`config.mk`:
```
export PLATFORM = ihp-sg13g2
export DESIGN_NAME = comparator_seq_flat
export DESIGN_NICKNAME = d
export VERILOG_FILES = /design/src/rtl/comparator_seq_if.sv /design/src/rtl/comparator_seq.sv /design/src/flat_wrapper.sv
export SDC_FILE = /design/constraint.sdc
export NUM_CORES = 1
export LEC_CHECK = 0
export BUFFER_PORTS_ARGS = -buffer_cell sg13g2_buf_2
export CORE_MARGIN = 35
export CORE_UTILIZATION = 53
export CTS_CLUSTER_SIZE = 4
export DETAILED_ROUTE_END_ITERATION = 8
export PLACE_DENSITY = 0.79
export SLEW_MARGIN = 20
export SYNTH_ARGS = -nofsm -noshare
export SYNTH_HDL_FRONTEND = slang
export SYNTH_SLANG_ARGS = --single-unit
```
`constraint.sdc`:
```
create_clock -name clk -period 1.1 [get_ports clk]
set_clock_uncertainty 0.05 [all_clocks]
set_input_delay 0.11 -clock clk [delete_from_list [all_inputs] [get_ports clk]]
set_output_delay 0.11 -clock clk [all_outputs]
set_load 0.05 [all_outputs]
```
`src/rtl/comparator_seq_if.sv`:
```
// rtl/comparator_seq_if.sv - request, operand, shared-comparator and result signals of comparator_seq
interface comparator_seq_if #(
    parameter int NIBBLES = 4
);
    localparam int W = 4 * NIBBLES;

    logic         start;
    logic [W-1:0] op_a;
    logic [W-1:0] op_b;
    logic [3:0]   cmp_a;
    logic [3:0]   cmp_b;
    logic         cmp_gt;
    logic         cmp_lt;
    logic         cmp_eq;
    logic         busy;
    logic         done;
    logic         gt;
    logic         lt;
    logic         eq;
    logic         err;

    // Sequencer side: owns the comparator inputs and the result outputs.
    modport slave (
        input  start, op_a, op_b, cmp_gt, cmp_lt, cmp_eq,
        output cmp_a, cmp_b, busy, done, gt, lt, eq, err
    );

    // Requester / comparator side.
    modport master (
        output start, op_a, op_b, cmp_gt, cmp_lt, cmp_eq,
        input  cmp_a, cmp_b, busy, done, gt, lt, eq, err
    );
endinterface

```
`src/rtl/comparator_seq.sv`:
```
// rtl/comparator_seq.sv - MSB-first nibble-serial magnitude compare using one external 4-bit comparator
module comparator_seq #(
    parameter int NIBBLES = 4
) (
    input  logic             clk,
    input  logic             rst_n,
    comparator_seq_if.slave  bus
);
    localparam int W = 4 * NIBBLES;

    localparam logic [1:0] S_IDLE = 2'd0;
    localparam logic [1:0] S_CMP  = 2'd1;
    localparam logic [1:0] S_DONE = 2'd2;

    localparam logic [3:0] IDX_TOP = 4'(NIBBLES - 1);

    logic [1:0]   state_q, state_d;
    logic [3:0]   idx_q, idx_d;
    logic [W-1:0] a_q, a_d;
    logic [W-1:0] b_q, b_d;
    logic         gt_q, gt_d;
    logic         lt_q, lt_d;
    logic         eq_q, eq_d;
    logic         err_q, err_d;

    logic [W-1:0] a_sh;
    logic [W-1:0] b_sh;
    logic [2:0]   res;
    logic         onehot;

    // Present the current nibble to the comparator and decode status from the state.
    always_comb begin
        a_sh      = a_q >> {idx_q, 2'b00};
        b_sh      = b_q >> {idx_q, 2'b00};
        bus.cmp_a = (state_q == S_CMP) ? a_sh[3:0] : 4'd0;
        bus.cmp_b = (state_q == S_CMP) ? b_sh[3:0] : 4'd0;
        bus.busy  = (state_q == S_CMP);
        bus.done  = (state_q == S_DONE);
        bus.gt    = gt_q;
        bus.lt    = lt_q;
        bus.eq    = eq_q;
        bus.err   = err_q;
    end

    // Sequencing: accept outside CMP, walk nibbles MSB-first, stop at the first difference.
    always_comb begin
        state_d = state_q;
        idx_d   = idx_q;
        a_d     = a_q;
        b_d     = b_q;
        gt_d    = gt_q;
        lt_d    = lt_q;
        eq_d    = eq_q;
        err_d   = err_q;
        res     = {bus.cmp_gt, bus.cmp_lt, bus.cmp_eq};
        onehot  = (res == 3'b100) || (res == 3'b010) || (res == 3'b001);

        case (state_q)
            S_CMP: begin
                if (!onehot) begin
                    // A broken comparator gives no trustworthy ordering, so report only err.
                    err_d   = 1'b1;
                    state_d = S_DONE;
                end else if (bus.cmp_eq) begin
                    if (idx_q == 4'd0) begin
                        eq_d    = 1'b1;
                        state_d = S_DONE;
                    end else begin
                        idx_d = idx_q - 4'd1;
                    end
                end else begin
                    gt_d    = bus.cmp_gt;
                    lt_d    = bus.cmp_lt;
                    state_d = S_DONE;
                end
            end
            default: begin
                // IDLE and DONE both accept; DONE falls back to IDLE otherwise.
                if (bus.start) begin
                    a_d     = bus.op_a;
                    b_d     = bus.op_b;
                    idx_d   = IDX_TOP;
                    gt_d    = 1'b0;
                    lt_d    = 1'b0;
                    eq_d    = 1'b0;
                    err_d   = 1'b0;
                    state_d = S_CMP;
                end else if (state_q == S_DONE) begin
                    state_d = S_IDLE;
                end
            end
        endcase
    end

    // State, operand latches and result registers; reset abandons any compare in flight.
    always_ff @(posedge clk or negedge rst_n) begin
        if (!rst_n) begin
            state_q <= S_IDLE;
            idx_q   <= IDX_TOP;
            a_q     <= '0;
            b_q     <= '0;
            gt_q    <= 1'b0;
            lt_q    <= 1'b0;
            eq_q    <= 1'b0;
            err_q   <= 1'b0;
        end else begin
            state_q <= state_d;
            idx_q   <= idx_d;
            a_q     <= a_d;
            b_q     <= b_d;
            gt_q    <= gt_d;
            lt_q    <= lt_d;
            eq_q    <= eq_d;
            err_q   <= err_d;
        end
    end
endmodule

```
`src/flat_wrapper.sv`:
```
// flat-port wrapper written by rule: the top's interface ports become plain ports
module comparator_seq_flat 
#(
    parameter int NIBBLES = 4
)
  (clk, rst_n, bus_start, bus_op_a, bus_op_b, bus_cmp_gt, bus_cmp_lt, bus_cmp_eq, bus_cmp_a, bus_cmp_b, bus_busy, bus_done, bus_gt, bus_lt, bus_eq, bus_err);
  comparator_seq_if #(.NIBBLES(NIBBLES)) bus_i ();
  input  logic clk;
  input  logic rst_n;
  input wire logic [$bits(bus_i.start)-1:0] bus_start;
  input wire logic [$bits(bus_i.op_a)-1:0] bus_op_a;
  input wire logic [$bits(bus_i.op_b)-1:0] bus_op_b;
  input wire logic [$bits(bus_i.cmp_gt)-1:0] bus_cmp_gt;
  input wire logic [$bits(bus_i.cmp_lt)-1:0] bus_cmp_lt;
  input wire logic [$bits(bus_i.cmp_eq)-1:0] bus_cmp_eq;
  output wire logic [$bits(bus_i.cmp_a)-1:0] bus_cmp_a;
  output wire logic [$bits(bus_i.cmp_b)-1:0] bus_cmp_b;
  output wire logic [$bits(bus_i.busy)-1:0] bus_busy;
  output wire logic [$bits(bus_i.done)-1:0] bus_done;
  output wire logic [$bits(bus_i.gt)-1:0] bus_gt;
  output wire logic [$bits(bus_i.lt)-1:0] bus_lt;
  output wire logic [$bits(bus_i.eq)-1:0] bus_eq;
  output wire logic [$bits(bus_i.err)-1:0] bus_err;
  assign bus_i.start = bus_start;
  assign bus_i.op_a = bus_op_a;
  assign bus_i.op_b = bus_op_b;
  assign bus_i.cmp_gt = bus_cmp_gt;
  assign bus_i.cmp_lt = bus_cmp_lt;
  assign bus_i.cmp_eq = bus_cmp_eq;
  assign bus_cmp_a = bus_i.cmp_a;
  assign bus_cmp_b = bus_i.cmp_b;
  assign bus_busy = bus_i.busy;
  assign bus_done = bus_i.done;
  assign bus_gt = bus_i.gt;
  assign bus_lt = bus_i.lt;
  assign bus_eq = bus_i.eq;
  assign bus_err = bus_i.err;
  comparator_seq #(.NIBBLES(NIBBLES)) u_core (.clk(clk), .rst_n(rst_n), .bus(bus_i));
endmodule
```
* Word level (Yosys, flattened, before mapping) *
Index checks and enable logic that the tools add are counted.
W data, S select, Z words.

storage, ports and cells
  register bits after elaboration = 42
  input bits = 38
  output and inout bits = 14
  word-level logic and storage cells = 61

operators by class
  $add $sub $neg = 1
  equal/unequal tests = 12
  shift-type cells = 2
  mux-type cells = 26
  bitwise gates (word level) = 1
  reductions and logical operators = 11

operator list
  kind                   count
  $shr A16 B6 Y4         2
  $mux W4                7
  $mux W1                13
  $mux W2                6
  $ne A2 B2 Y1 const B   4
  $reduce_and A4 Y1      2
  $reduce_and A2 Y1      3
  $logic_not A4 Y1       1
  $ne A2 B1 Y1 const B   2
  $ne A4 B4 Y1 const B   1
  $sub A4 B1 Y4 const B  1
  $eq A3 B1 Y1 const B   1
  $eq A3 B2 Y1 const B   1
  $eq A3 B3 Y1 const B   1
  $reduce_and A3 Y1      1
  $reduce_bool A3 Y1     1
  $eq A2 B1 Y1 const B   1
  $eq A2 B2 Y1 const B   1
  $logic_or A1 B1 Y1     2
  $reduce_bool A2 Y1     1
  $not A1 Y1             1

* Depth between registers and ports, before layout *
Gate-level depths: netlist (run 1).

  depth in word-level cells = 5
  gate-level depth with buffers = 7
  mapped depth without buffers = 5

* Worst setup path after synthesis (run 1) *
OpenSTA, ideal clock, no wires.

  kind = flip-flop to output port
  start point = register u_core.state_q[1]
  end point = output port bus_cmp_a[0]
  arrival = 0.954 ns
  required time = 0.940 ns
  path slack = -0.014 ns
  stages on the path, launching flop included = 6
  path buffers = 1
  cell sequence = dfrbpq_1 nand2b_1 buf_4 inv_2 nand2_2 nor2b_1

on the way
  word-level cells in the longest chain between the ends = 2

ends and longest elaborated chain
  what                      line                   text
  start: declaration        comparator_seq.sv:17   logic [1:0] state_q, state_d;
  start signal: assignment  comparator_seq.sv:107  state_q <= state_d;
  $eq A2 B1 Y1              n/a
  net bus_busy              flat_wrapper.sv:18     output wire logic [$bits(bus_i.busy)-1:0] bus_busy;
  $mux W4                   comparator_seq.sv:35   bus.cmp_a = (state_q == S_CMP) ? a_sh[3:0] : 4'd0;
  end: declaration          flat_wrapper.sv:16     output wire logic [$bits(bus_i.cmp_a)-1:0] bus_cmp_a;

The timed path passes the listed nets, and every way through them passes these cells.

* Worst setup path after layout (run 1) *
  start point = register u_core.idx_q[0]
  end point = output port bus_cmp_b[3]

on the way
  word-level cells in the longest chain between the ends = 2

ends and longest elaborated chain
  what                      line                   text
  start: declaration        comparator_seq.sv:18   logic [3:0] idx_q, idx_d;
  start signal: assignment  comparator_seq.sv:108  idx_q <= idx_d;
  $shr A16 B6 Y4            comparator_seq.sv:34   b_sh = b_q >> {idx_q, 2'b00};
  $mux W4                   comparator_seq.sv:36   bus.cmp_b = (state_q == S_CMP) ? b_sh[3:0] : 4'd0;
  end: declaration          flat_wrapper.sv:17     output wire logic [$bits(bus_i.cmp_b)-1:0] bus_cmp_b;

Every way passes these cells.

==> results of run 1 <==
==> per-layer routing <==
layer / GRT usage, % / vias up / routed length, um
Metal2: 11.9 / 666 / 4500
Metal4: 0 / 0 / 208
Metal1: - / 740 / -
Metal5: 0 / - / 0
Metal3: 6.44 / 35 / 2980
==> path summary, 6_finish.rpt <==
kind | end | cells after the start
min reg2reg | u_core.idx_q[3]$_DFFE_PN0P_ | 2
min | u_core.a_q[7]$_DFFE_PN0P_ | 2
max in group asynchronous | u_core.idx_q[2]$_DFFE_PN0P_ | 3
max reg2reg | u_core.b_q[14]$_DFFE_PN0P_ | 6
min in group asynchronous | u_core.b_q[15]$_DFFE_PN0P_ | 1
max | bus_cmp_b[3] | 4
==> power by group <==
part / internal (mW) / switching (mW)
logic: 1.36 / 1.03
registers: 3.00 / 0.272
clock network: 0.317 / 0.338
total: 4.67 / 1.64
==> sequential cells by signal, indices dropped and copies added (netlist names) <==
name,cells
u_core.a_q,16
u_core.idx_q,4
u_core.bus.gt,1
u_core.bus.err,1
u_core.b_q,16
u_core.bus.lt,1
u_core.state_q,2
u_core.bus.eq,1
==> timing repair <==
action | CTS | global route
endpoints found under the setup margin | 8 | 20
pin swaps | 0 | 0
hold buffers | 0 | 0
resized for setup | 32 | 4
gates cloned | 0 | 0
hold endpoints to repair | 0 | 0
setup buffers | 6 | 1
==> placed cells by master, fill, tap and decap left out, drive strengths merged <==
cell type	netlist	final
nor2	6	6
buf	7	87
mux2	34	34
a21o	3	3
o21ai	4	4
inv	7	13
a221oi	1	1
dfrbpq	42	42
mux4	8	8
nand2	7	7
nor3	2	2
nand3b	1	1
nor2b	10	10
nand2b	2	2
a21oi	5	5
xnor2	1	1
and4	2	2
nand3	3	3
and3	1	1
a22oi	1	1
==> logic make-up after synthesis <==
kind of cell	after synthesis
AOI/OAI and AO/OA	14
xor gates and xnor gates	1
buffers and inverters	14
DFF	42
muxes	42
and+or+nand+nor	34
==> critical path: stages, from the launching register on <==
cell,delay [ps]
dfrbpq_2,210
buf_8,90
mux4_1,200
nor2b_2,120
buf_8,100
==> final cells by class <==
class	instances	area, sq um
Sequential cell	42	2060
Fill cell	295	1960
Multi-Input combinational cell	91	1430
Timing Repair Buffer	78	891
Inverter	7	45.4
Clock buffer	9	131
Clock inverter	6	32.7
==> metrics by stage <==
step	total power [mW]	cell area (sq um)	cells	util (%)	TNS [ps]
after detailed placement	5.26	4190	211	63.9	0
final	6.31	4600	233	70.1	-3.10
after floorplan	4.71	3630	147	-	-110
after CTS	6.33	4580	232	69.9	-19.4
after global placement	5.16	4190	211	63.9	0
after global routing	6.55	4600	233	70.1	-444
==> metrics.csv, run 1 <==
metric,value,unit
site row count,21,
fmax,0.907,GHz
CTS max path bufs,2,
largest net degree at the start of global routing,9,
Unique masters post-synth,26,
xor and xnor area share after synthesis,0.400,%
RSZ-0062 raised after global routing,true,
post-route ant nets,0,
Worst Max-Slew Pin Slew,234,ps
reg-to-reg setup timing slack,20,ps
CP required,940,ps
"Period Utilization, post-route",100,%
Post-Syn Area,0.00363,sq mm
Pins Over Slew Limit,0,
share of cells above drive strength 1,39.1,%
drt pass-1 iters,4,
warning count from the yosys run,1,
Diodes inserted,0,
Worst EP arrival,940,ps
worst setup margin,-2.01,ps
crit path launch,u_core.idx_q[0]$_DFFE_PN1P_,
share of the synthesized area in the top cell type,56.6,%
Yosys top cell by area,dfrbpq_1,
WL/cell,33.0,um
H-tree levels,3,
Reg2Reg Launch Point,u_core.state_q[1]$_DFFE_PN0P_,
Routed Wire Length,7.69,mm
multiplexer area fraction after synthesis,25.4,%
die width,153,um
hold_sp,bus_op_a[7],
Final Hold Viols,0,
first-pass GRT wire length,11.6,mm
Final setup viols,2,
failing checks,negative setup slack,
pwr dens,1370,mW/mm^2
Max-slew headroom,90.7,%
Ports,52,
post-place setup slack,57.9,ps
Min Hold Slack,28.5,ps
Clock Tree Root,buf_4,
largest family of logic cells by synthesized area,multiplexers,
Worst Hold Class,in2reg,
Yosys reg bits,42,
Post-synth top cells,"dfrbpq_1 (42), mux2_1 (34), nor2b_1 (10), mux4_1 (8), nor2_1 (6)",
vias in the first global route,1560,
Tapcells,0,
CTS tree,built,
initial antenna violation count,0,
post-route minimum period,1100,ps
Worst-path clk slew,50,ps
CP Max Fanout,4,
DRC Markers,0,
Die Footprint,0.0233,sq mm
Static Leak,160,nW
VDD IR max,11300,uV
Syn Nets,185,
maxcap violations,0,
critical path startpoint category,flip-flop,
Area Overhead vs Synth,26.5,%
Synth area leaders,"dfrbpq_1 (57%), mux2_1 (17%), mux4_1 (8.4%)",
Num CTS Buffers,9,
Critical Path End Type,primary output,
Sink Count,42,
sequential fraction of the synthesis area,56.6,%
Mapped Avg Cell Area,24.7,sq um
vias per std cell,6.18,
Die Y,153,um
total gr overflow,0,
"Clk Latency, worst-skew pair",220,ps
DR iter-0 viols,103,
IO buf count,51,
via count,1441,
RePlAce Congestion,0.566,
Cells after Synth,147,
Crit Path Class,reg2out,
Initial Utilization,55.4,%
status,"finished, violations left",
cell with the most instances after synthesis,dfrbpq_1,
Global Route Usage Sum,4.45,%
Simple-Gate Fraction of Synth Area,8.74,%
core area,0.00655,sq mm
max-fanout violation count,0,
Final Net Count,267,
top_reg_cell synth,dfrbpq_1,
DP HPWL,6.19,mm
compound-cell area share of the yosys netlist,4.00,%
Power figures use the tool's default switching activity.
==> run 2, diff against run 1 <==
--- a/config.mk
+++ b/config.mk
@@ -6,11 +6,14 @@
 export NUM_CORES = 1
 export LEC_CHECK = 0
 export BUFFER_PORTS_ARGS = -buffer_cell sg13g2_buf_2
+export CELL_PAD_IN_SITES_DETAIL_PLACEMENT = 0
+export CELL_PAD_IN_SITES_GLOBAL_PLACEMENT = 1
+export CORE_ASPECT_RATIO = 2
 export CORE_MARGIN = 35
-export CORE_UTILIZATION = 53
+export CORE_UTILIZATION = 45
 export CTS_CLUSTER_SIZE = 4
 export DETAILED_ROUTE_END_ITERATION = 8
-export PLACE_DENSITY = 0.79
+export PLACE_DENSITY = 0.81
 export SLEW_MARGIN = 20
 export SYNTH_ARGS = -nofsm -noshare
 export SYNTH_HDL_FRONTEND = slang
==> run 2 against run 1 <==
Combinational power hardly changed. Global-route usage is 0.64 points lower. Sequential power hardly changed. Setup slack worse by 3.8 ps. The run still ends with negative setup slack unresolved. First-iteration DRC count is 63% lower. Power is 0.25% lower. Hold slack worse by 2.2 ps. Cell area is 0.51% higher. Critical path type unchanged. Routed wire length is 5.8% lower. Final cell count stayed put. Sequential share of layout area is 0.27 points lower. Clock power hardly changed.
==> metrics.csv, run 2 (synthesized netlist as in run 1, its figures left out) <==
metric,value,unit
largest net degree at the start of global routing,9,
total gr overflow,0,
Metal3 Routed Length,3.11,mm
Seq. cell area,0.00206,sq mm
"Clk Latency, worst-skew pair",220,ps
H-tree levels,3,
Global Route Usage Sum,3.81,%
pwr dens,1360,mW/mm^2
Max-slew headroom,89.9,%
biggest regs,"u_core.a_q: 16 flops, u_core.b_q: 16 flops, u_core.idx_q: 4 flops",
fmax,0.904,GHz
Pins Over Slew Limit,0,
"most common cell after layout, fill and taps aside",buf_2,
Sink Count,42,
Multi-input gate area,0.00143,sq mm
most frequent cells in the layout,"buf_2 (45), dfrbpq_1 (39), mux2_1 (34)",
CP Max Fanout,5,
post-place setup slack,60.3,ps
Metal4 wire len,30,um
Area Overhead vs Synth,27.2,%
Crit Path Class,reg2out,
reg-to-reg setup timing slack,60,ps
via count,1334,
critical path startpoint category,flip-flop,
Worst EP arrival,950,ps
Sw Pwr,1.59,mW
core area,0.00766,sq mm
critical path cell sequence,buf_8 > mux4_1 > nor2b_2 > buf_8,
Final Hold Viols,0,
failing checks,negative setup slack,
DP HPWL,6.04,mm
Ports,52,
first-pass GRT wire length,10.5,mm
DP Area,0.00421,sq mm
combinational power share,38.0,%
Routed Wire Length,7.25,mm
Die Footprint,0.0263,sq mm
worst setup margin,-5.77,ps
"delay-heaviest family, CP",flip-flops,
Tapcells,0,
initial antenna violation count,0,
maxcap violations,0,
IO buf count,51,
Final setup viols,3,
CTS tree,built,
Pwr Total,6.30,mW
Final Net Count,267,
VDD IR max,11300,uV
Buffers & Inverters on Critical Path,2,
RePlAce Congestion,0.541,
power share of the clock group,10.4,%
WL/cell,31.1,um
"Period Utilization, post-route",101,%
site row count,32,
vias in the first global route,1433,
Clock Tree Root,buf_4,
placed cell count,210,
max-fanout violation count,0,
Most common cell on crit path,buf_8,
die width,134,um
DRC Markers,0,
Diodes inserted,0,
status,"finished, violations left",
hold_buf cts,0,
CP max stage delay,220,ps
share of cells above drive strength 1,38.2,%
total internal power,4.70,mW
"Cell Count, Final, Fillers Out",233,
crit path max-delay cell type,dfrbpq_2,
Worst-path clk slew,50,ps
post-route ant nets,0,
drt pass-1 iters,4,
CP required,940,ps
Worst Max-Slew Pin Slew,255,ps
RSZ-0062 raised after global routing,true,
DR iter-0 viols,38,
Initial Utilization,47.4,%
Sw Share,25.3,%
final instance area,0.00462,sq mm
Num CTS Buffers,9,
Metal2 WL,4.11,mm
vias per std cell,5.73,
Critical Path End Type,primary output,
post-route minimum period,1110,ps
Die Y,197,um
Fill cells,400,
CTS max path bufs,2,
Seq pwr share,51.6,%
Static Leak,224,nW
Worst Hold Class,in2reg,
run 2: stage by stage:
step / hold slack, ps / TNS (ps) / util [%]
6_report: 26.3 / -6.80 / 60.3
5_1_grt: 2.14 / -427 / 60.3
4_1_cts: 16.4 / -79.8 / 59.9
3_5_place_dp: 222 / 0 / 54.9
3_3_place_gp: 218 / 0 / 54.9
2_1_floorplan: 141 / -110 / -
run 2: metal layers:
metal / share of wire [%] / GRT usage (%)
Metal2: 57 / 9.76
Metal3: 43 / 5.87
Metal4: 0.41 / 0
Metal5: 0 / 0
run 2: power by group through the flow:
stage	clock network [mW]	logic, mW	registers, mW
after floorplan	0	1.46	3.26
after global placement	0	1.96	3.25
after detailed placement	0	1.99	3.29
after CTS	0.667	2.39	3.27
after global routing	0.730	2.53	3.31
final	0.652	2.39	3.25
run 2: final cells by class:
cell class	count	area share, %
Clock buffer	9	2.83
Clock inverter	6	0.707
Inverter	7	0.982
Multi-Input combinational cell	91	31.0
Sequential cell	42	44.7
Timing Repair Buffer	78	19.8
run 2: path summary, 6_finish.rpt:
kind / start / endpoint / depth (start not counted)
max in group asynchronous: rst_n / u_core.bus.gt$_DFFE_PN0P_ / 3
hold reg to reg: u_core.idx_q[3]$_DFFE_PN0P_ / u_core.idx_q[3]$_DFFE_PN0P_ / 2
setup reg to reg: u_core.state_q[1]$_DFFE_PN0P_ / u_core.a_q[5]$_DFFE_PN0P_ / 6
min in group asynchronous: rst_n / u_core.a_q[14]$_DFFE_PN0P_ / 1
hold / removal: bus_op_b[6] / u_core.b_q[6]$_DFFE_PN0P_ / 2
setup / recovery: u_core.idx_q[0]$_DFFE_PN1P_ / bus_cmp_b[0] / 4
run 2: repair_timing:
action	CTS	global route
setup endpoints to repair	8	32
cloned	0	0
pin swaps	0	0
resized for setup	29	3
setup buffers	7	1
run 2: worst reg2reg max path, stage by stage (launching register included):
cell and delay (ps):
dfrbpq_1 200, nand2b_2 100, buf_1 100, nand2_2 110
buf_8 120, buf_8 90, mux2_1 140
==> run 3, diff against run 2 <==
--- a/config.mk
+++ b/config.mk
@@ -5,15 +5,16 @@
 export SDC_FILE = /design/constraint.sdc
 export NUM_CORES = 1
 export LEC_CHECK = 0
+export ABC_AREA = 1
 export BUFFER_PORTS_ARGS = -buffer_cell sg13g2_buf_2
 export CELL_PAD_IN_SITES_DETAIL_PLACEMENT = 0
 export CELL_PAD_IN_SITES_GLOBAL_PLACEMENT = 1
-export CORE_ASPECT_RATIO = 2
-export CORE_MARGIN = 35
-export CORE_UTILIZATION = 45
+export CORE_ASPECT_RATIO = 0.8
+export CORE_MARGIN = 18
+export CORE_UTILIZATION = 43
 export CTS_CLUSTER_SIZE = 4
 export DETAILED_ROUTE_END_ITERATION = 8
-export PLACE_DENSITY = 0.81
+export PLACE_DENSITY = 0.8
 export SLEW_MARGIN = 20
 export SYNTH_ARGS = -nofsm -noshare
 export SYNTH_HDL_FRONTEND = slang
==> run 3 against run 2 <==
The run now ends clean. First-iteration DRC count is 21% higher. Final cell count is 38% higher. Sequential power is 4% lower. Sequential cell count stayed put. Count of clock-buffer cells in the layout stayed put. Non-clock buffer count is 23 higher. Routed wire length is 0.98% lower. Setup slack better by 21 ps. Critical endpoint is now bus_cmp_a[1]. Largest cell class unchanged. Highest routed layer unchanged.
==> metrics.csv, run 3 <==
metric,value,unit
status,"complete, no violations",
"most common cell after layout, fill and taps aside",buf_2,
DP HPWL,5.45,mm
Worst-path clk slew,40,ps
Sw Share,28.4,%
top_reg_cell synth,dfrbpq_1,
IO buf count,51,
Yosys top cell by area,dfrbpq_1,
Worst Hold Class,in2reg,
Critical Path End Type,primary output,
DRC Markers,0,
cell with the most instances after synthesis,dfrbpq_1,
Final Hold Viols,0,
warning count from the yosys run,1,
Seq pwr share,49.5,%
power share of the clock group,10.4,%
via count,1677,
max-fanout violation count,0,
fmax,0.922,GHz
"Cell Count, Final, Fillers Out",322,
pwr dens,1210,mW/mm^2
critical path cell sequence,inv_4 > buf_2 > a21oi_2 > o21ai_1 > a21oi_2 > buf_8,
Worst EP arrival,920,ps
H-tree levels,3,
largest net degree at the start of global routing,9,
Routed Wire Length,7.18,mm
post-route minimum period,1080,ps
CP required,940,ps
"Period Utilization, post-route",98.6,%
RSZ-0062 raised after global routing,true,
Fin Setup TNS,0,ps
Crit Path Class,reg2out,
Synth area leaders,"dfrbpq_1 (54%), mux2_1 (11%), nand2_1 (6.1%)",
Metal3 Routed Length,3.27,mm
core area,0.00874,sq mm
Initial Utilization,43.9,%
Ports,52,
Max-slew headroom,91.4,%
Worst Max-Slew Pin Slew,215,ps
total internal power,4.49,mW
Final Net Count,356,
RePlAce Congestion,0.490,
combinational power share,40.1,%
vias per std cell,5.21,
"Clk Latency, worst-skew pair",230,ps
vias in the first global route,1806,
CTS tree,built,
Sink Count,42,
sequential fraction of the synthesis area,53.7,%
placed cell count,281,
Die Y,120,um
first-pass GRT wire length,11.2,mm
DR iter-0 viols,46,
Diodes inserted,0,
Post-synth top cells,"dfrbpq_1 (42), nand2_1 (32), mux2_1 (24), a21oi_1 (19), inv_1 (19)",
Global Route Usage Sum,5.97,%
Tapcells,0,
Die Footprint,0.0171,sq mm
Pins Over Slew Limit,0,
Metal2 WL,3.89,mm
Metal4 wire len,17,um
Final setup viols,0,
Buffers & Inverters on Critical Path,3,
Most common cell on crit path,a21oi_2,
CP Max Fanout,8,
site row count,22,
CTS max path bufs,2,
share of cells above drive strength 1,33.9,%
CP max stage delay,200,ps
die width,142,um
Area Overhead vs Synth,35.5,%
Unique masters post-synth,22,
biggest regs,"u_core.a_q: 16 flops, u_core.b_q: 16 flops, u_core.idx_q: 4 flops",
post-route ant nets,0,
total gr overflow,0,
maxcap violations,0,
share of the synthesized area in the top cell type,53.7,%
DP Area,0.00438,sq mm
critical path startpoint category,flip-flop,
VDD IR max,12600,uV
Cells after Synth,215,
Mapped Avg Cell Area,17.8,sq um
Num CTS Buffers,9,
Static Leak,265,nW
crit path max-delay cell type,dfrbpq_2,
Clock Tree Root,buf_4,
"delay-heaviest family, CP",buffers and inverters,
Post-Syn Area,0.00383,sq mm
initial antenna violation count,0,
drt pass-1 iters,4,
WL/cell,22.3,um
Syn Nets,253,
most frequent cells in the layout,"buf_2 (49), dfrbpq_1 (38), nand2_1 (29)",
final instance area,0.00520,sq mm
Sw Pwr,1.78,mW
Yosys reg bits,42,
Min Hold Slack,17.5,ps
==> run 3: changes by cell type after synthesis, moves of 8 or more <==
cell and change:
nand3_1 +13, inv_1 +14, a21oi_1 +14, nand2b_1 +16, mux2_1 -10, nor2b_1 -10, nand2_1 +27, mux4_1 -8
o21ai_1 +13
==> run 3: final timing paths <==
kind	start	endpoint	slack [ps]	cells after the start
max	u_core.idx_q[1]$_DFFE_PN1P_	bus_cmp_a[1]	20	6
max reg2reg	u_core.state_q[0]$_DFFE_PN0P_	u_core.idx_q[0]$_DFFE_PN1P_	30	10
min	bus_op_b[4]	u_core.b_q[4]$_DFFE_PN0P_	20	3
max in group asynchronous	rst_n	u_core.bus.lt$_DFFE_PN0P_	560	3
min reg2reg	u_core.bus.lt$_DFFE_PN0P_	u_core.bus.lt$_DFFE_PN0P_	240	2
min in group asynchronous	rst_n	u_core.a_q[7]$_DFFE_PN0P_	60	1
==> run 3: cells by family after synthesis <==
family	count (synthesis)	synth area share, %
buf+inv	32	8.47
compound gates	36	8.52
xor+xnor	1	0.379
flops	42	53.7
simple gates	80	17.6
mux	24	11.4
==> run 3: timing repair <==
| action | 4_1_cts | 5_1_grt |
|---|---|---|
| resized for setup | 44 | 13 |
| cloned | 0 | 0 |
| endpoints found under the setup margin | 8 | 23 |
| hold buffers | 7 | 10 |
| pin swaps | 2 | 4 |
| endpoints found under the hold margin | 7 | 10 |
| setup buffers | 8 | 4 |
==> run 3: metal layers <==
layer   up-vias  GRT usage, %  share of wire, %
Metal2      721          14.3                54
Metal3        6          10.1                46
Metal1      950             -                 -
Metal4        0             0              0.24
Metal5        -             0                 0
==> run 3: stage by stage <==
stage	util (%)	total power, mW	setup WS, ps
after floorplan	-	4.57	3.26
after global placement	50.0	5.09	107
after detailed placement	50.1	5.10	78.9
after CTS	56.7	6.20	-6.71
after global routing	59.4	6.62	-74.6
final	59.4	6.28	15.1
==> run 3: worst reg2reg max path, stage by stage, from the launching register on <==
cell,delay (ps)
dfrbpq_1,200
nand2_2,80
inv_4,30
buf_2,80
buf_8,80
nand2_2,50
nor2_2,60
nand2_2,160
inv_2,80
nand2_2,50
nand2_1,40
==> run 3: final cells by class <==
cell class / count / area (sq um)
fill: 459 / 3550
multi-input combinational: 141 / 1520
clock buffer: 9 / 131
sequential: 42 / 2060
inverter: 23 / 152
timing repair buffer: 101 / 1290
clock inverter: 6 / 32.7
==> run 3: power groups by stage <==
stage,registers [mW],logic (mW),clock network [mW]
2_1_floorplan,3.15,1.42,0
4_1_cts,3.12,2.42,0.671
5_1_grt,3.16,2.71,0.741
3_3_place_gp,3.12,1.98,0
6_report,3.11,2.52,0.653
3_5_place_dp,3.12,1.98,0
